## src/rtl/trng_pkg.sv

```systemverilog
// trng_pkg: shared constants and types for the TRNG post-processing slice.
//   WORD_WIDTH_DEF : default debiased bits per output word
//   REP_LIMIT_DEF  : default repetition-count trip threshold
//   pair_phase_e   : von Neumann pair phase encoding
package trng_pkg;

  localparam int WORD_WIDTH_DEF = 8;
  localparam int REP_LIMIT_DEF  = 32;

  typedef enum logic {
    PHASE_FIRST  = 1'b0,
    PHASE_SECOND = 1'b1
  } pair_phase_e;

endpackage

```

## src/rtl/trng_postproc_if.sv

```systemverilog
// trng_postproc_if: word delivery handshake.
//   word_data  : packed random word (source -> sink)
//   word_valid : word_data holds an unconsumed word (source -> sink)
//   word_ready : sink accepts the word this cycle (sink -> source)
interface trng_postproc_if #(
  parameter int WORD_WIDTH = trng_pkg::WORD_WIDTH_DEF
) ();

  logic [WORD_WIDTH-1:0] word_data;
  logic                  word_valid;
  logic                  word_ready;

  modport master (
    output word_data,
    output word_valid,
    input  word_ready
  );

  modport slave (
    input  word_data,
    input  word_valid,
    output word_ready
  );

endinterface

```

## src/rtl/vn_debias.sv

```systemverilog
// vn_debias: von Neumann extractor over pairs of raw samples.
//   clock, reset : clock and synchronous active-high reset
//   sample_en    : take bit_in as the next sample this edge
//   bit_in       : raw sample
//   phase_clr    : drop any half pair, next sample starts a new pair
//   db_valid     : registered, high for one cycle when a pair yields a bit
//   db_bit       : the debiased bit (first sample of a 10/01 pair)
//
// state        | meaning
// PHASE_FIRST  | waiting for the first sample of a pair
// PHASE_SECOND | first sample held, next sample closes the pair
module vn_debias
  import trng_pkg::*;
(
  input  logic clock,
  input  logic reset,
  input  logic sample_en,
  input  logic bit_in,
  input  logic phase_clr,
  output logic db_valid,
  output logic db_bit
);

  pair_phase_e phase_q, phase_d;
  logic        first_q, first_d;
  logic        db_valid_q, db_valid_d;
  logic        db_bit_q, db_bit_d;

  always_ff @(posedge clock) begin
    if (reset) begin
      phase_q    <= PHASE_FIRST;
      first_q    <= 1'b0;
      db_valid_q <= 1'b0;
      db_bit_q   <= 1'b0;
    end else begin
      phase_q    <= phase_d;
      first_q    <= first_d;
      db_valid_q <= db_valid_d;
      db_bit_q   <= db_bit_d;
    end
  end

  always_comb begin
    phase_d    = phase_q;
    first_d    = first_q;
    db_valid_d = 1'b0;
    db_bit_d   = db_bit_q;
    if (phase_clr) begin
      phase_d = PHASE_FIRST;
    end else if (sample_en) begin
      case (phase_q)
        PHASE_FIRST: begin
          first_d = bit_in;
          phase_d = PHASE_SECOND;
        end
        PHASE_SECOND: begin
          phase_d = PHASE_FIRST;
          // 10 -> 1, 01 -> 0: the bit equals the first sample
          if (first_q != bit_in) begin
            db_valid_d = 1'b1;
            db_bit_d   = first_q;
          end
        end
        default: phase_d = PHASE_FIRST;
      endcase
    end
  end

  assign db_valid = db_valid_q;
  assign db_bit   = db_bit_q;

endmodule

```

## src/rtl/trng_postproc.sv

```systemverilog
// trng_postproc: debias, pack and health-test the raw ring-oscillator stream.
//   clock, reset : clock and synchronous active-high reset
//   enable       : sampling enable
//   raw_bit      : combiner output, registered in the clock domain
//   bus          : word_data / word_valid / word_ready handshake (master side)
//   health_fail  : sticky repetition-count failure, blocks all output
//   overflow     : sticky, a debiased bit was dropped while a word was held
module trng_postproc
  import trng_pkg::*;
#(
  parameter int WORD_WIDTH = WORD_WIDTH_DEF,
  parameter int REP_LIMIT  = REP_LIMIT_DEF
) (
  input  logic                clock,
  input  logic                reset,
  input  logic                enable,
  input  logic                raw_bit,
  trng_postproc_if.master     bus,
  output logic                health_fail,
  output logic                overflow
);

  localparam int CW = $clog2(REP_LIMIT + 1);
  localparam int BW = $clog2(WORD_WIDTH + 1);
  localparam logic [CW-1:0] REP_MAX   = CW'(REP_LIMIT);
  localparam logic [BW-1:0] BITS_FULL = BW'(WORD_WIDTH);

  logic [WORD_WIDTH-1:0] shift_q, shift_d;
  logic [BW-1:0]         bit_cnt_q, bit_cnt_d;
  logic [WORD_WIDTH-1:0] data_q, data_d;
  logic                  valid_q, valid_d;
  logic                  hf_q, hf_d;
  logic                  ovf_q, ovf_d;
  logic [CW-1:0]         rep_cnt_q, rep_cnt_d;
  logic                  last_q, last_d;
  logic                  last_vld_q, last_vld_d;

  logic                  sample_en;
  logic                  db_valid;
  logic                  db_bit;
  logic                  db_in;
  logic                  slot_free;
  logic                  trip;
  logic [WORD_WIDTH-1:0] shift_n;
  logic [BW-1:0]         bit_cnt_n;

  assign sample_en = enable & ~hf_q;

  vn_debias u_vn_debias (
    .clock     (clock),
    .reset     (reset),
    .sample_en (sample_en),
    .bit_in    (raw_bit),
    .phase_clr (~enable | hf_q),
    .db_valid  (db_valid),
    .db_bit    (db_bit)
  );

  always_ff @(posedge clock) begin
    if (reset) begin
      shift_q    <= '0;
      bit_cnt_q  <= '0;
      data_q     <= '0;
      valid_q    <= 1'b0;
      hf_q       <= 1'b0;
      ovf_q      <= 1'b0;
      rep_cnt_q  <= '0;
      last_q     <= 1'b0;
      last_vld_q <= 1'b0;
    end else begin
      shift_q    <= shift_d;
      bit_cnt_q  <= bit_cnt_d;
      data_q     <= data_d;
      valid_q    <= valid_d;
      hf_q       <= hf_d;
      ovf_q      <= ovf_d;
      rep_cnt_q  <= rep_cnt_d;
      last_q     <= last_d;
      last_vld_q <= last_vld_d;
    end
  end

  // Repetition-count health test on the raw stream.
  always_comb begin
    rep_cnt_d  = rep_cnt_q;
    last_d     = last_q;
    last_vld_d = last_vld_q;
    trip       = 1'b0;
    if (!enable) begin
      rep_cnt_d  = '0;
      last_vld_d = 1'b0;
    end else if (!hf_q) begin
      last_d     = raw_bit;
      last_vld_d = 1'b1;
      if (last_vld_q && (raw_bit == last_q)) begin
        if (rep_cnt_q != REP_MAX) rep_cnt_d = rep_cnt_q + CW'(1);
      end else begin
        rep_cnt_d = CW'(1);
      end
      trip = (rep_cnt_d == REP_MAX);
    end
  end

  assign shift_n   = {shift_q[WORD_WIDTH-2:0], db_bit};
  assign bit_cnt_n = bit_cnt_q + BW'(1);

  // Packing and single-entry output slot.
  always_comb begin
    shift_d   = shift_q;
    bit_cnt_d = bit_cnt_q;
    data_d    = data_q;
    valid_d   = valid_q;
    ovf_d     = ovf_q;
    db_in     = db_valid & ~hf_q;
    slot_free = ~valid_q | bus.word_ready;

    if (valid_q && bus.word_ready) valid_d = 1'b0;

    if (bit_cnt_q == BITS_FULL) begin
      if (slot_free) begin
        // held word leaves; a bit arriving now starts the next word
        data_d    = shift_q;
        valid_d   = 1'b1;
        shift_d   = {{(WORD_WIDTH-1){1'b0}}, db_bit};
        bit_cnt_d = db_in ? BW'(1) : '0;
      end else if (db_in) begin
        ovf_d = 1'b1;
      end
    end else if (db_in) begin
      if ((bit_cnt_n == BITS_FULL) && slot_free) begin
        data_d    = shift_n;
        valid_d   = 1'b1;
        bit_cnt_d = '0;
      end else begin
        shift_d   = shift_n;
        bit_cnt_d = bit_cnt_n;
      end
    end

    // a trip beats any word completion on the same edge
    if (trip || hf_q) begin
      valid_d   = 1'b0;
      shift_d   = '0;
      bit_cnt_d = '0;
    end
    hf_d = hf_q | trip;
  end

  assign bus.word_data  = data_q;
  assign bus.word_valid = valid_q;
  assign health_fail    = hf_q;
  assign overflow       = ovf_q;

endmodule

```

## src/flat_wrapper.sv

```systemverilog
// flat-port wrapper written by rule: the top's interface ports become plain ports
module trng_postproc_flat import trng_pkg::*;
#(
  parameter int WORD_WIDTH = WORD_WIDTH_DEF,
  parameter int REP_LIMIT  = REP_LIMIT_DEF
)
  (clock, reset, enable, raw_bit, health_fail, overflow, bus_word_data, bus_word_valid, bus_word_ready);
  trng_postproc_if #(.WORD_WIDTH(WORD_WIDTH)) bus_i ();
  input  logic clock;
  input  logic reset;
  input  logic enable;
  input  logic raw_bit;
  output logic health_fail;
  output logic overflow;
  output wire logic [$bits(bus_i.word_data)-1:0] bus_word_data;
  output wire logic [$bits(bus_i.word_valid)-1:0] bus_word_valid;
  input wire logic [$bits(bus_i.word_ready)-1:0] bus_word_ready;
  assign bus_word_data = bus_i.word_data;
  assign bus_word_valid = bus_i.word_valid;
  assign bus_i.word_ready = bus_word_ready;
  trng_postproc #(.WORD_WIDTH(WORD_WIDTH), .REP_LIMIT(REP_LIMIT)) u_core (.clock(clock), .reset(reset), .enable(enable), .raw_bit(raw_bit), .bus(bus_i), .health_fail(health_fail), .overflow(overflow));
endmodule
```

## config.mk

```make
export PLATFORM = ihp-sg13g2
export DESIGN_NAME = trng_postproc_flat
export DESIGN_NICKNAME = d
export VERILOG_FILES = /design/src/rtl/trng_pkg.sv /design/src/rtl/trng_postproc_if.sv /design/src/rtl/vn_debias.sv /design/src/rtl/trng_postproc.sv /design/src/flat_wrapper.sv
export SDC_FILE = /design/constraint.sdc
export NUM_CORES = 1
export LEC_CHECK = 0
export BUFFER_PORTS_ARGS = -buffer_cell sg13g2_buf_2
export CAP_MARGIN = 20
export CORE_UTILIZATION = 25
export DETAILED_ROUTE_END_ITERATION = 10
export PLACE_DENSITY = 0.52
export RECOVER_POWER = 25
export SLEW_MARGIN = 25
export SYNTH_ARGS = -nofsm -noshare
export SYNTH_HDL_FRONTEND = slang
export SYNTH_HIERARCHICAL = 1
export SYNTH_SLANG_ARGS = --single-unit
export TNS_END_PERCENT = 30
```

## constraint.sdc

```tcl
create_clock -name clock -period 3.1 [get_ports clock]
set_input_delay 0.155 -clock clock [delete_from_list [all_inputs] [get_ports clock]]
set_output_delay 0.155 -clock clock [all_outputs]
set_load 0.1 [all_outputs]
```

# Yosys cells after proc, flatten, opt, wreduce, memory -nomap -nowiden
# Cells that the tools add are included.
[totals]
register_bits = 35
in_bits = 5
output_inout_bits = 11
wordCells = 78
[classes]
add_sub_neg = 2
eq_ne = 8
mux = 26
n_bitwise = 12
n_reduce_logical = 17
[op_table]
columns = ["cell", "n"]
rows = [
  ["8-bit two-way mux", 8],
  ["6-bit two-way mux", 4],
  ["4-bit two-way mux", 4],
  ["3-bit AND reduction", 4],
  ["1-bit two-way mux", 9],
  ["4-bit equality test (second input constant)", 2],
  ["1-bit inverter", 7],
  ["6-bit by 1-bit adder with 6-bit output (second input constant)", 1],
  ["6-bit equality test (second input constant)", 1],
  ["6-bit inequality test (second input constant)", 1],
  ["2-bit OR reduction", 3],
  ["4-bit by 1-bit adder with 4-bit output (second input constant)", 1],
  ["2-bit by 1-bit inequality test with 1-bit output (second input constant)", 2],
  ["2-bit AND reduction", 2],
  ["4-bit AND reduction", 1],
  ["2-bit nonzero test", 2],
  ["4-bit OR reduction", 1],
  ["1-bit logical AND", 3],
  ["1-bit OR", 3],
  ["1-bit AND", 2],
  ["1-bit one-hot mux with 2 select lines", 1],
  ["1-bit equality test", 1],
  ["1-bit logical OR", 1],
  ["1-bit inequality test", 1],
]

# Logic depth before layout (Yosys ltp)
# Gate-level depths: netlist of the first run.
[logic_depth]
ltp_word = 10
mapped_depth = 8
depth_no_buf = 6

# Modules after synthesis
# The synthesis of the first run kept the hierarchy.
[by_module_without_submodules]
columns = ["mod", "instances", "cells_each", "area_per_inst_um2", "seq_area_each_um2"]
rows = [
  ["trng_postproc", 1, 234, 3566.7, 1518.7],
  ["vn_debias", 1, 19, 355.6, 196.0],
]

# Least setup slack after synthesis of the first run
# Ideal clock, no wire load.
[synth_path]
kind = "register to register"
start = "register u_core.hf_q (netlist: u_core/health_fail)"
end = "register u_core.u_vn_debias.db_bit_q (netlist: u_core/u_vn_debias/db_bit)"
setup_time_ps = 123
arrival_ps = 1312
required_time_ps = 2977
slack_ps = 1666
stages_incl_launch_ff = 9
path_buffers = 2
synth_period_minus_slack_ps = 1434
cell_sequence = "dfrbpq_1 > buf_8 > buf_1 > nor2b_1 > inv_1 > nand3b_1 > nor2_2 > o21ai_1 > a21oi_1"
[synth_between]
elab_chain_cells = 3
elab_cells_between_ends = 5
classes_between = "bitwise (4); reduce/logical (1)"
[synth_lines]
columns = ["element", "line_no", "text"]
rows = [
  ["start: declaration", "trng_postproc.sv:32", "logic hf_q, hf_d;"],
  ["start signal: assignment", "trng_postproc.sv:65", "hf_q <= 1'b0;"],
  ["start signal: assignment", "trng_postproc.sv:75", "hf_q <= hf_d;"],
  ["1-bit inverter", "trng_postproc.sv:47", "assign sample_en = enable & ~hf_q;"],
  ["1-bit AND", "trng_postproc.sv:47", ""],
  ["net u_core.sample_en", "trng_postproc.sv:38", "logic sample_en;"],
  ["4-bit AND reduction (no source line)", "n/a", ""],
  ["end signal: assignment", "vn_debias.sv:39", "db_bit_q <= db_bit_d;"],
  ["end: declaration", "vn_debias.sv:27", "logic db_bit_q, db_bit_d;"],
]
# The timed path passes the listed nets, and every way through them passes these cells.
# A chain may end at the register's enable or synchronous reset.

# Worst setup path after layout of the first run
[layout_path]
start = "register u_core.rep_cnt_q[1]"
end = "register u_core.bit_cnt_q[3]"
[layout_between]
elab_chain_cells = 10
elab_cells_between_ends = 11
classes_between = "add/sub (1); eq/ne (2); mux (6); reduce/logical (2)"
[layout_lines]
columns = ["element", "line_no", "text"]
rows = [
  ["start: declaration", "trng_postproc.sv:34", "logic [CW-1:0] rep_cnt_q, rep_cnt_d;"],
  ["start signal: assignment", "trng_postproc.sv:77", "rep_cnt_q <= rep_cnt_d;"],
  ["6-bit by 1-bit adder with 6-bit output / 6-bit inequality test (equally long branches)", "trng_postproc.sv:96", "if (rep_cnt_q != REP_MAX) rep_cnt_d = rep_cnt_q + CW'(1);"],
  ["6-bit two-way mux (*)", "trng_postproc.sv:96", ""],
  ["6-bit two-way mux (*)", "trng_postproc.sv:95", "if (last_vld_q && (raw_bit == last_q)) begin"],
  ["6-bit two-way mux (*)", "trng_postproc.sv:92", "end else if (!hf_q) begin"],
  ["6-bit two-way mux (*)", "trng_postproc.sv:89", "if (!enable) begin"],
  ["6-bit equality test (*)", "trng_postproc.sv:100", "trip = (rep_cnt_d == REP_MAX);"],
  ["1-bit two-way mux (*)", "trng_postproc.sv:92", ""],
  ["1-bit two-way mux (*)", "trng_postproc.sv:89", ""],
  ["1-bit logical OR (*)", "trng_postproc.sv:141", "if (trip || hf_q) begin"],
  ["2-bit OR reduction (no source line) (*)", "n/a", ""],
  ["end signal: assignment", "trng_postproc.sv:72", "bit_cnt_q <= bit_cnt_d;"],
  ["end: declaration", "trng_postproc.sv:29", "logic [BW-1:0] bit_cnt_q, bit_cnt_d;"],
]
# Every way passes the cells marked *; elsewhere a longest branch is shown, timed or not. The select of a mux whose other input is x is not followed.

==> metrics.md, run 1 <==
| Metric | Value |
|---|---|
| Grt total ovfl | `0` |
| DRC viols | `0` |
| Detailed placement HPWL | `5450 um` |
| Vias | `2,008` |
| Fmax | `798 MHz` |
| Final ANT Viol Nets | `0` |
| Util after Layout | `29.5%` |
| Largest net degree at the start of global routing | `9` |
| Number of fill cells in the layout | `1,046` |
| Worst EP required | `3.20 ns` |
| Sw power | `0.136 mW` |
| Total Neg Setup Slack | `0 ns` |
| Die Y | `160 um` |
| CP endpoint kind | `flop` |
| Fin crit period | `1.25 ns` |
| Synthesized netlist cell count | `253` |
| DIE AREA | `25,700 um2` |
| Initial Util | `26.0%` |
| Core area | `15,100 um2` |
| Worst clock skew | `0.00743 ns` |
| Hold violation count in the final report | `0` |
| CTS tree | `built` |
| Max-slew violations | `0` |
| Final worst path period share | `40.4%` |
| Max Cap Viol | `0` |
| Max-fanout violation count | `0` |
| First-pass DRT Iterations | `4` |
| Unrepaired setup endpoints after global routing | `false` |
| Run status | `complete, no violations` |
| Vias per Instance | `6.26` |
| Tapcells | `0` |
| Sequential area share after synthesis | `43.7%` |
| DR iter-0 viols | `136` |
| CTS Buf Count | `9` |
| Num ports | `16` |
| Largest area contributor in the netlist | `dfrbpq_1` |
| Metal3 WL post-DR | `3570 um` |
| Sequential Power Share | `70.7%` |
| Ant diodes | `0` |
| Routed length per instance | `22.5 um` |
| Syn Area/Cell | `15.5 um2` |
| Relative slew slack | `82.9%` |
| Final-report setup violation count | `0` |
| GR Util All Layers | `4.09%` |
| Max VDD drop | `2.70 mV` |
| Cell variety after synth | `35` |
| Power Total | `0.870 mW` |
| CTS Buffer Depth | `2` |
| Slew @ Worst Pin | `0.428 ns` |
| PostCTS Resize Cnt | `0` |
| Pwr Density | `196 nW/um2` |
| H-tree levels | `3` |
| Int Power | `0.733 mW` |
| Layout cell share with drive strength beyond 1 | `8.72%` |
| Post-Syn Area | `3920 um2` |
| Synth top area share | `43.7%` |
| Sw Share | `15.6%` |
| Crit-path max FO | `7` |
| Count of yosys warnings during synthesis | `5` |
| Crit start category | `flop` |
| Die span in x | `160 um` |
| Area contributors post-synth | `dfrbpq_1 44%, a221oi_1 7.4%, nor3_1 6.7%, a21oi_1 5.3%, nand3b_1 3.2%` |
| Clock sinks | `35` |
| Post-CTS setup buffers | `0` |
| Metal4 routed WL | `184 um` |
| Combinational Power Share | `3.0%` |
| Vias in the first global route | `2,098` |
| Area growth syn-to-layout | `13.4%` |
| Synth Flop Type | `dfrbpq_1` |
| I/O Buffers | `15` |
| Hold Path Class | `input port to flop` |
| Clock power share | `26.3%` |
| Final GP Congestion | `0.467` |
| CP Class | `flop to flop` |
| Root Driver | `buf_4` |
| Worst Slack Setup Final | `1.85 ns` |
| CTS hold repair buffers | `0` |
| Placement row count | `32` |
| DRT Metal2 WL | `3470 um` |
| Pleak | `670 nW` |
| Worst Path Arrival | `1.35 ns` |
| Cells on Worst Hold Path | `4` |
| R2R cell count | `4` |
| DP Worst Slack | `1.87 ns` |
| Clock Latency Late Sink | `0.24 ns` |
| Clock transition at path regs | `0.05 ns` |
| Final net count | `323` |
| Initial antenna violation count | `0` |
| First-pass GRT wire length | `12,200 um` |
| Routed WL | `7220 um` |
| Synth Register Bits | `35` |
area by class of cell:
type	instances	area (um2)	area share, %
clock inverters	5	27.2	0.612
flip-flops and latches	35	1710	38.5
multi-input cells	188	1980	44.6
repair buffers	34	258	5.79
tie cells	35	254	5.71
clock buffers	9	131	2.94
inverters	15	81.6	1.84
worst max-delay path, cell delays in order (launching register included):
cell	delay [ns]
dfrbpq_1	0.25
and4_1	0.22
nand3b_1	0.16
a221oi_1	0.36
nor4_1	0.13
registers in the layout, summed over array words and instances, names as in the netlist:
| register | flops |
|---|---|
| u_core/health_fail | 1 |
| u_core/bus.word_valid | 1 |
| u_core/u_vn_debias/db_bit | 1 |
| u_core/shift_q | 8 |
| u_core/u_vn_debias/db_valid | 1 |
| u_core/bus.word_data | 8 |
| u_core/u_vn_debias/first_q | 1 |
| u_core/u_vn_debias/phase_q | 1 |
| u_core/overflow | 1 |
| u_core/last_vld_q | 1 |
| u_core/rep_cnt_q | 6 |
| u_core/bit_cnt_q | 4 |
| u_core/last_q | 1 |
synthesized netlist by cell type (7+ instances only):
| cell type | count |
|---|---|
| nand2_1 | 13 |
| buf_1 | 8 |
| a221oi_1 | 20 |
| nand3_1 | 7 |
| nor2_1 | 14 |
| nand3b_1 | 10 |
| a22oi_1 | 11 |
| a21oi_1 | 23 |
| o21ai_1 | 12 |
| inv_1 | 15 |
| nor3_1 | 29 |
| dfrbpq_1 | 35 |
kinds of logic after synthesis:
family	share of synthesized area (%)
multiplexers	1.39
AO/OA/AOI/OAI	18.9
AND/OR/NAND/NOR	28.4
XOR/XNOR	1.85
buffers and inverters	5.37
flip-flops	43.7
other	0.370
power by group through the flow:
stage          Clock, mW  Sequential (mW)  Combinational (mW)
2_1_floorplan          0            0.623              0.0184
3_3_place_gp           0            0.623              0.0254
3_5_place_dp           0            0.623              0.0257
4_1_cts            0.238            0.615              0.0259
5_1_grt            0.260            0.615              0.0304
6_report           0.228            0.615              0.0262
metal layers:
| metal | GRT usage (%) | share of wire (%) | vias up |
|---|---|---|---|
| Metal1 | - | - | 1059 |
| Metal3 | 7.14 | 49 | 40 |
| Metal5 | 0 | 0 | - |
| Metal4 | 0 | 2.5 | 0 |
| Metal2 | 9.45 | 48 | 909 |
cell usage in the layout (no fill, tap or decap):
cell / n
dfrbpq_1: 35
and2_1: 5
tiehi: 35
and3_1: 3
xor2_1: 2
or3_1: 3
xnor2_1: 3
nor3_2: 4
nor2b_2: 2
a221oi_1: 20
a21oi_2: 1
nor2_2: 3
nand3b_1: 10
nor2_1: 14
nand2_2: 2
nor2b_1: 4
nor4_2: 1
buf_2: 6
inv_1: 20
a22oi_1: 11
nand4_1: 2
mux2_1: 3
nand2_1: 13
o21ai_1: 12
and4_1: 1
buf_4: 9
nand3_1: 7
nor4_1: 1
nand2b_1: 5
buf_1: 28
nor3_1: 29
or2_1: 2
a21oi_1: 23
or4_1: 2
worst paths after layout:
kind                            start             endpoint  slack, ns
setup / recovery  u_core/rep_cnt_q[1]  u_core/bit_cnt_q[3]       1.85
hold / removal                  reset  u_core/rep_cnt_q[1]       0.16
setup reg to reg  u_core/rep_cnt_q[1]  u_core/bit_cnt_q[3]       1.85
hold reg to reg       u_core/overflow      u_core/overflow       0.29
stage by stage:
step | hold WS, ns | area (um2) | cells
2_1_floorplan | 0.208 | 4160 | 286
3_3_place_gp | 0.279 | 4310 | 307
3_5_place_dp | 0.285 | 4310 | 307
4_1_cts | 0.147 | 4470 | 321
5_1_grt | 0.165 | 4450 | 321
6_report | 0.156 | 4450 | 321
No activity file was read; power rests on OpenSTA's default activity.
==> run 2, diff against run 1 <==
- ABC_AREA: unset -> 1
- clock period: 3.1 -> 1.2 ns (I/O delays scaled with it)
==> run 2 against run 1 <==
  * Combinational power rose to 2.9 times the previous value
  * Critical path depth up 8
  * Cell count down 0.31%
  * Maximum frequency up 8.5%
  * Register-to-register slack worse by 1.8 ns
  * Global-route usage down 0.60 points
  * Power rose to 2.6 times the previous value
  * Flip-flop and latch count unchanged
  * Non-clock buffer count up 13
  * Worst setup slack worse by 1.8 ns
  * Area after synthesis down 13%
  * Sequential power rose to 2.6 times the previous value
  * Critical endpoint unchanged
  * Largest power group unchanged
  * Highest routed layer unchanged
==> metrics.md, run 2 <==
| Metric | Value |
|---|---|
| Run status | `complete, no violations` |
| First-pass DRT Iterations | `4 (unchanged)` |
| Max-slew violations | `0 (unchanged)` |
| DR iter-0 viols | `134 (-1.5%)` |
| Die span in x | `152 um (-5.4%)` |
| Final GP Congestion | `0.457 (-2.1%)` |
| Metal3 Usage GRT | `5.49% (-1.7 points)` |
| Initial Util | `25.8% (-0.19 points)` |
| H-tree levels | `3 (unchanged)` |
| Clock transition at path regs | `0.04 ns (about the same)` |
| Count of yosys warnings during synthesis | `5 (unchanged)` |
| Max VDD drop | `5.65 mV (+110%)` |
| Most common cell in the synthesized netlist | `dfrbpq_1` |
| GR Util Metal4 | `0% (unchanged)` |
| Placement row count | `30 (-6.3%)` |
| Metal2 Usage GRT | `8.89% (-0.56 points)` |
| First-pass GRT wire length | `9150 um (-25%)` |
| Fin crit period | `1.15 ns (-0.0977 ns)` |
| Most used cell, CP | `nand2_1` |
| CTS Buf Count | `9 (unchanged)` |
| Hold Path Class | `input port to flop` |
| Final worst path period share | `96.2% (+56 points)` |
| Total Neg Setup Slack | `0 ns (unchanged)` |
| Sequential area share after synthesis | `50.5% (+6.7 points)` |
| Core area | `13,200 um2 (-13%)` |
| Vias per Instance | `4.98 (-20%)` |
| Worst clock skew | `0.00564 ns (-0.00179 ns)` |
| Unrepaired setup endpoints after global routing | `true` |
| Synth Flop Type | `dfrbpq_1` |
| Number of fill cells in the layout | `916 (-12%)` |
| Hold violation count in the final report | `0 (unchanged)` |
| Pwr Density | `541 nW/um2 (+180%)` |
| Pleak | `571 nW (-15%)` |
| Clock Latency Late Sink | `0.22 ns (-0.02 ns)` |
| Largest area contributor in the netlist | `dfrbpq_1` |
| Max Cap Viol | `0 (unchanged)` |
| Synth cell count leaders | `35 x dfrbpq_1, 32 x inv_1, 30 x a21oi_1` |
| Crit-path cells | `nand2_2 > buf_1 > nand2_1 > nand2_1 > nor2_1 > nor2_1 > nand2_1 > nor2_2 > nand2_2 > nand3_1 > buf_2 > nor2b_1` |
| Initial antenna violation count | `0 (unchanged)` |
| CTS tree | `built` |
| Worst Path Arrival | `1.26 ns (-0.09 ns)` |
| GR Util All Layers | `3.49% (-0.60 points)` |
| Fmax | `866 MHz (+8.5%)` |
| Util after Layout | `31.5% (+2.0 points)` |
| Worst EP required | `1.30 ns (-1.90 ns)` |
| Tapcells | `0 (unchanged)` |
| Num ports | `16 (unchanged)` |
| Crit start category | `flop` |
| Final net count | `322 (-0.31%)` |
| Crit-path max FO | `5 (-2)` |
| WHS | `0.00851 ns (-0.147 ns)` |
| Detailed placement HPWL | `4090 um (-25%)` |
| Relative slew slack | `83.3% (+0.39 points)` |
| Crit-path max cell delay | `0.20 ns (-0.16 ns)` |
| Root Driver | `buf_4` |
| CTS hold repair buffers | `0 (unchanged)` |
| CP Class | `flop to flop` |
| Layout cell share with drive strength beyond 1 | `17.8% (+9.1 points)` |
| I/O Buffers | `15 (unchanged)` |
| Ant diodes | `0 (unchanged)` |
| Slew @ Worst Pin | `0.418 ns (-0.00977 ns)` |
| Final ANT Viol Nets | `0 (unchanged)` |
| CP max-delay cell | `dfrbpq_1` |
| Routed length per instance | `17.3 um (-23%)` |
| Area contributors post-synth | `dfrbpq_1 50%, a21oi_1 8.0%, o21ai_1 6.9%, nand2_1 6.2%, inv_1 5.1%` |
| Most common cell after layout, fill and taps aside | `tiehi` |
| Die Y | `152 um (-5.4%)` |
| Commonest cells after routing, fill and taps aside | `35 x tiehi, 32 x inv_1, 31 x dfrbpq_1, 30 x a21oi_1, 27 x buf_1` |
| Area growth syn-to-layout | `22.1%` |
| Synth Register Bits | `35 (unchanged)` |
| CP endpoint kind | `flop` |
| DRC viols | `0 (unchanged)` |
| CTS Buffer Depth | `2 (unchanged)` |
| Cell variety after synth | `26 (-26%)` |
| Sequential cell area | `1720 um2 (+0.42%)` |
| Largest net degree at the start of global routing | `9 (unchanged)` |
| Synth top area share | `50.5% (+6.7 points)` |
| Clock sinks | `35 (unchanged)` |
| Routed WL | `5530 um (-24%)` |
| Vias in the first global route | `1,626 (-22%)` |
| Final-report setup violation count | `0 (unchanged)` |
| Synthesized netlist cell count | `233 (-7.9%)` |
| Vias | `1,593 (-21%)` |
| Max-fanout violation count | `0 (unchanged)` |
| Busiest grt layer | `Metal2` |
| Area of the multi-input gates | `1410 um2 (-29%)` |
| DIE AREA | `23,000 um2 (-11%)` |
| Grt total ovfl | `0 (unchanged)` |
| Syn Area/Cell | `14.6 um2 (-5.9%)` |
| Post-Syn Area | `3400 um2 (-13%)` |
[run 2: cell families (layout without fill, tap and decap cells)]
| family | after synthesis | count (layout) | share of synthesized area (%) |
|---|---|---|---|
| AND/OR/NAND/NOR | 96 | 96 | 23.7 |
| AO/OA/AOI/OAI | 57 | 57 | 15.4 |
| buffers and inverters | 40 | 94 | 8.81 |
| flip-flops | 35 | 35 | 50.5 |
| XOR/XNOR | 3 | 3 | 1.28 |
| other | 2 | 35 | 0.427 |
[run 2: cell type report]
cell class | count | share of cell area [%]
sequential | 35 | 41.5
multi-input combinational | 156 | 33.9
timing repair buffer | 47 | 9.84
tie | 35 | 6.12
inverter | 33 | 4.77
clock buffer | 9 | 3.15
clock inverter | 5 | 0.656
[run 2: worst paths after layout]
check                            from                  end  slack [ns]  cells past startpoint
setup / recovery  u_core/rep_cnt_q[1]  u_core/bit_cnt_q[3]        0.05                     12
hold / removal                  reset      u_core/overflow       0.009                      2
setup reg to reg  u_core/rep_cnt_q[1]  u_core/bit_cnt_q[3]        0.05                     12
hold reg to reg       u_core/overflow      u_core/overflow        0.29                      2
[run 2: layer usage]
metal	vias to the layer above	routed length [um]	part of all wire (%)
Metal5	-	0	0
Metal4	0	90	1.6
Metal3	12	2320	42
Metal2	670	3110	56
Metal1	911	-	-
[run 2: timing repair]
| action | in CTS | in global routing |
|---|---|---|
| setup buffers | 0 | 11 |
| pin swaps | 0 | 10 |
| setup endpoints to repair | 13 | 21 |
| gates resized for setup | 3 | 19 |
[run 2: through the flow]
| step | setup slack, ns | cells | total power [mW] | cell area (um2) |
|---|---|---|---|---|
| 2_1_floorplan | -0.0339 | 266 | 1.66 | 3650 |
| 3_3_place_gp | 0.0250 | 295 | 1.68 | 3860 |
| 3_5_place_dp | 0.00661 | 295 | 1.68 | 3860 |
| 4_1_cts | 0.00147 | 309 | 2.26 | 4030 |
| 5_1_grt | -0.0872 | 320 | 2.34 | 4150 |
| 6_report | 0.0451 | 320 | 2.24 | 4150 |
[run 2: power by group]
| group | internal [mW] | switching [mW] |
|---|---|---|
| logic | 0.0252 | 0.0519 |
| clock network | 0.287 | 0.285 |
| registers | 1.59 | 0.00542 |
[run 2: critical path: cells and delay by family, from the launching register on]
family / cells / cell delay, ns
AND/OR/NAND/NOR: 10 / 0.62
flip-flops: 1 / 0.20
buffers and inverters: 2 / 0.21
==> run 3, diff against run 2 <==
- ABC_AREA: 1 -> unset
==> run 3 against run 2 <==
  * Die area increased by 12%
  * Critical path type unchanged
  * Clock skew about the same
  * Sequential share of layout area decreased by 3.8 points
  * Flip-flop and latch count unchanged
  * Register-to-register slack improved by 0.05 ns
  * Combinational power decreased by 9.9%
  * Clock power increased by 2%
  * Core utilization decreased by 1.3 points
==> metrics.md, run 3 (same netlist as run 1, synthesis figures left out) <==
| Metric | Value |
|---|---|
| Routed WL | `7240 um (+31%)` |
| H-tree levels | `3 (unchanged)` |
| Initial Util | `26.0% (+0.19 points)` |
| Worst r2r src | `u_core/bit_cnt_q[1]` |
| Max Cap Viol | `0 (unchanged)` |
| CP Class | `flop to flop` |
| Fmax | `905 MHz (+4.5%)` |
| Worst EP required | `1.28 ns (-0.02 ns)` |
| Pleak | `668 nW (+17%)` |
| Final worst path period share | `92.1% (-4.1 points)` |
| I/O Buffers | `15 (unchanged)` |
| Relative slew slack | `82.8% (-0.48 points)` |
| Max VDD drop | `5.74 mV (+1.6%)` |
| Final-report setup violation count | `0 (unchanged)` |
| Slew @ Worst Pin | `0.431 ns (+0.0122 ns)` |
| Crit start category | `flop` |
| DRC viols | `0 (unchanged)` |
| Final GP Congestion | `0.464 (+1.7%)` |
| Worst r2r dst | `u_core/shift_q[3]` |
| Worst setup path startpoint | `u_core/bit_cnt_q[1]` |
| Tapcells | `0 (unchanged)` |
| CTS Buffer Depth | `2 (unchanged)` |
| Total Neg Setup Slack | `0 ns (unchanged)` |
| Run status | `complete, no violations` |
| Worst clock skew | `0.00567 ns (+0.0000294 ns)` |
| DIE AREA | `25,700 um2 (+12%)` |
| Hold violation count in the final report | `0 (unchanged)` |
| Commonest cells after routing, fill and taps aside | `35 x tiehi, 33 x dfrbpq_1, 30 x buf_1, 29 x nor3_1, 23 x a21oi_1` |
| Ant diodes | `0 (unchanged)` |
| Most common cell after layout, fill and taps aside | `tiehi` |
| First-pass DRT Iterations | `4 (unchanged)` |
| Clock transition at path regs | `0.04 ns (about the same)` |
| CP endpoint kind | `flop` |
| GR Util All Layers | `4.02% (+0.52 points)` |
| Num ports | `16 (unchanged)` |
| Crit-path max FO | `8 (+3)` |
| DR iter-0 viols | `156 (+16%)` |
| Vias | `2,007 (+26%)` |
| Largest net degree at the start of global routing | `9 (unchanged)` |
| Routed length per instance | `22.0 um (+27%)` |
| Placement row count | `32 (+6.7%)` |
| Layout cell share with drive strength beyond 1 | `11.2% (-6.6 points)` |
| Root Driver | `buf_4` |
| Die Y | `160 um (+5.7%)` |
| Detailed placement HPWL | `5360 um (+31%)` |
| Grt total ovfl | `0 (unchanged)` |
| Power Total | `2.24 mW (about the same)` |
| Max-slew violations | `0 (unchanged)` |
| Worst Path Arrival | `1.19 ns (-0.07 ns)` |
| Max-fanout violation count | `0 (unchanged)` |
| Vias per Instance | `6.10 (+23%)` |
| CTS tree | `built` |
| Area growth syn-to-layout | `16.1%` |
| Unrepaired setup endpoints after global routing | `false` |
| R2r setup slk | `0.09 ns (+0.05 ns)` |
| Cells on Worst Hold Path | `3 (+1)` |
| Pwr Density | `492 nW/um2 (-9.0%)` |
| Final ANT Viol Nets | `0 (unchanged)` |
| Clock sinks | `35 (unchanged)` |
| Hold Path Class | `input port to flop` |
| Clock Latency Late Sink | `0.23 ns (about the same)` |
| Die span in x | `160 um (+5.7%)` |
| WHS | `0.0764 ns (+0.0679 ns)` |
| Initial antenna violation count | `0 (unchanged)` |
| Vias in the first global route | `2,070 (+27%)` |
| Number of fill cells in the layout | `1,033 (+13%)` |
| R2R cell count | `5 (-7)` |
| Final net count | `331 (+2.8%)` |
| First-pass GRT wire length | `12,100 um (+32%)` |
| Worst setup path end | `u_core/shift_q[3]` |
| Core area | `15,100 um2 (+15%)` |
| Fin crit period | `1.11 ns (-0.0494 ns)` |
| CTS Buf Count | `9 (unchanged)` |
[run 3: what timing repair did]
| action | 4_1_cts | 5_1_grt |
|---|---|---|
| resized for setup | 0 | 1 |
| hold endpoints to repair | 4 | 0 |
| endpoints found under the setup margin | 1 | 6 |
| hold buffers | 1 | 0 |
| setup buffers | 1 | 1 |
| pin swaps | 1 | 2 |
[run 3: report_power, final]
part	switching, mW	internal, mW
Combinational	0.0442	0.0253
Sequential	0.00568	1.58
Clock	0.295	0.287
Total	0.344	1.90
[run 3: stage by stage]
step                cell area (um2)  setup slack (ns)  utilization (%)  instances
floorplan                      4170           -0.0121                -        286
global placement               4360           0.00711             28.9        312
detailed placement             4360         -0.000194             28.9        312
CTS                            4550            0.0669             30.1        328
global route                   4560          0.000802             30.2        329
finish                         4560            0.0945             30.2        329
[run 3: critical path, cell delays in order, from the launching register on]
cell and delay (ns):
dfrbpq_1 0.24, or2_1 0.21, nor3_2 0.13, buf_2 0.16, o21ai_1 0.09, a221oi_1 0.13
[run 3: layer usage]
layer / up-vias / routed length, um / global-route usage, %
Metal1: 1074 / - / -
Metal2: 900 / 3550 / 9.15
Metal3: 33 / 3580 / 7.12
Metal4: 0 / 109 / 0
Metal5: - / 0 / 0
[run 3: worst min path at each step]
stage          startpoint                     endpoint  slack (ns)
2_1_floorplan       reset    u_core/u_vn_debias/db_bit        0.11
3_3_place_gp        reset   u_core/u_vn_debias/first_q        0.22
3_5_place_dp        reset   u_core/u_vn_debias/first_q        0.22
4_1_cts           raw_bit  u_core/u_vn_debias/db_valid        0.06
5_1_grt           raw_bit  u_core/u_vn_debias/db_valid        0.06
6_report          raw_bit  u_core/u_vn_debias/db_valid        0.08
[run 3: final cells by class]
class / count / area [um2] / area share (%)
tie cells: 35 / 254 / 5.58
clock inverters: 5 / 27.2 / 0.597
inverters: 15 / 81.6 / 1.79
flip-flops and latches: 35 / 1720 / 37.7
repair buffers: 42 / 354 / 7.77
clock buffers: 9 / 131 / 2.87
multi-input cells: 188 / 1990 / 43.7
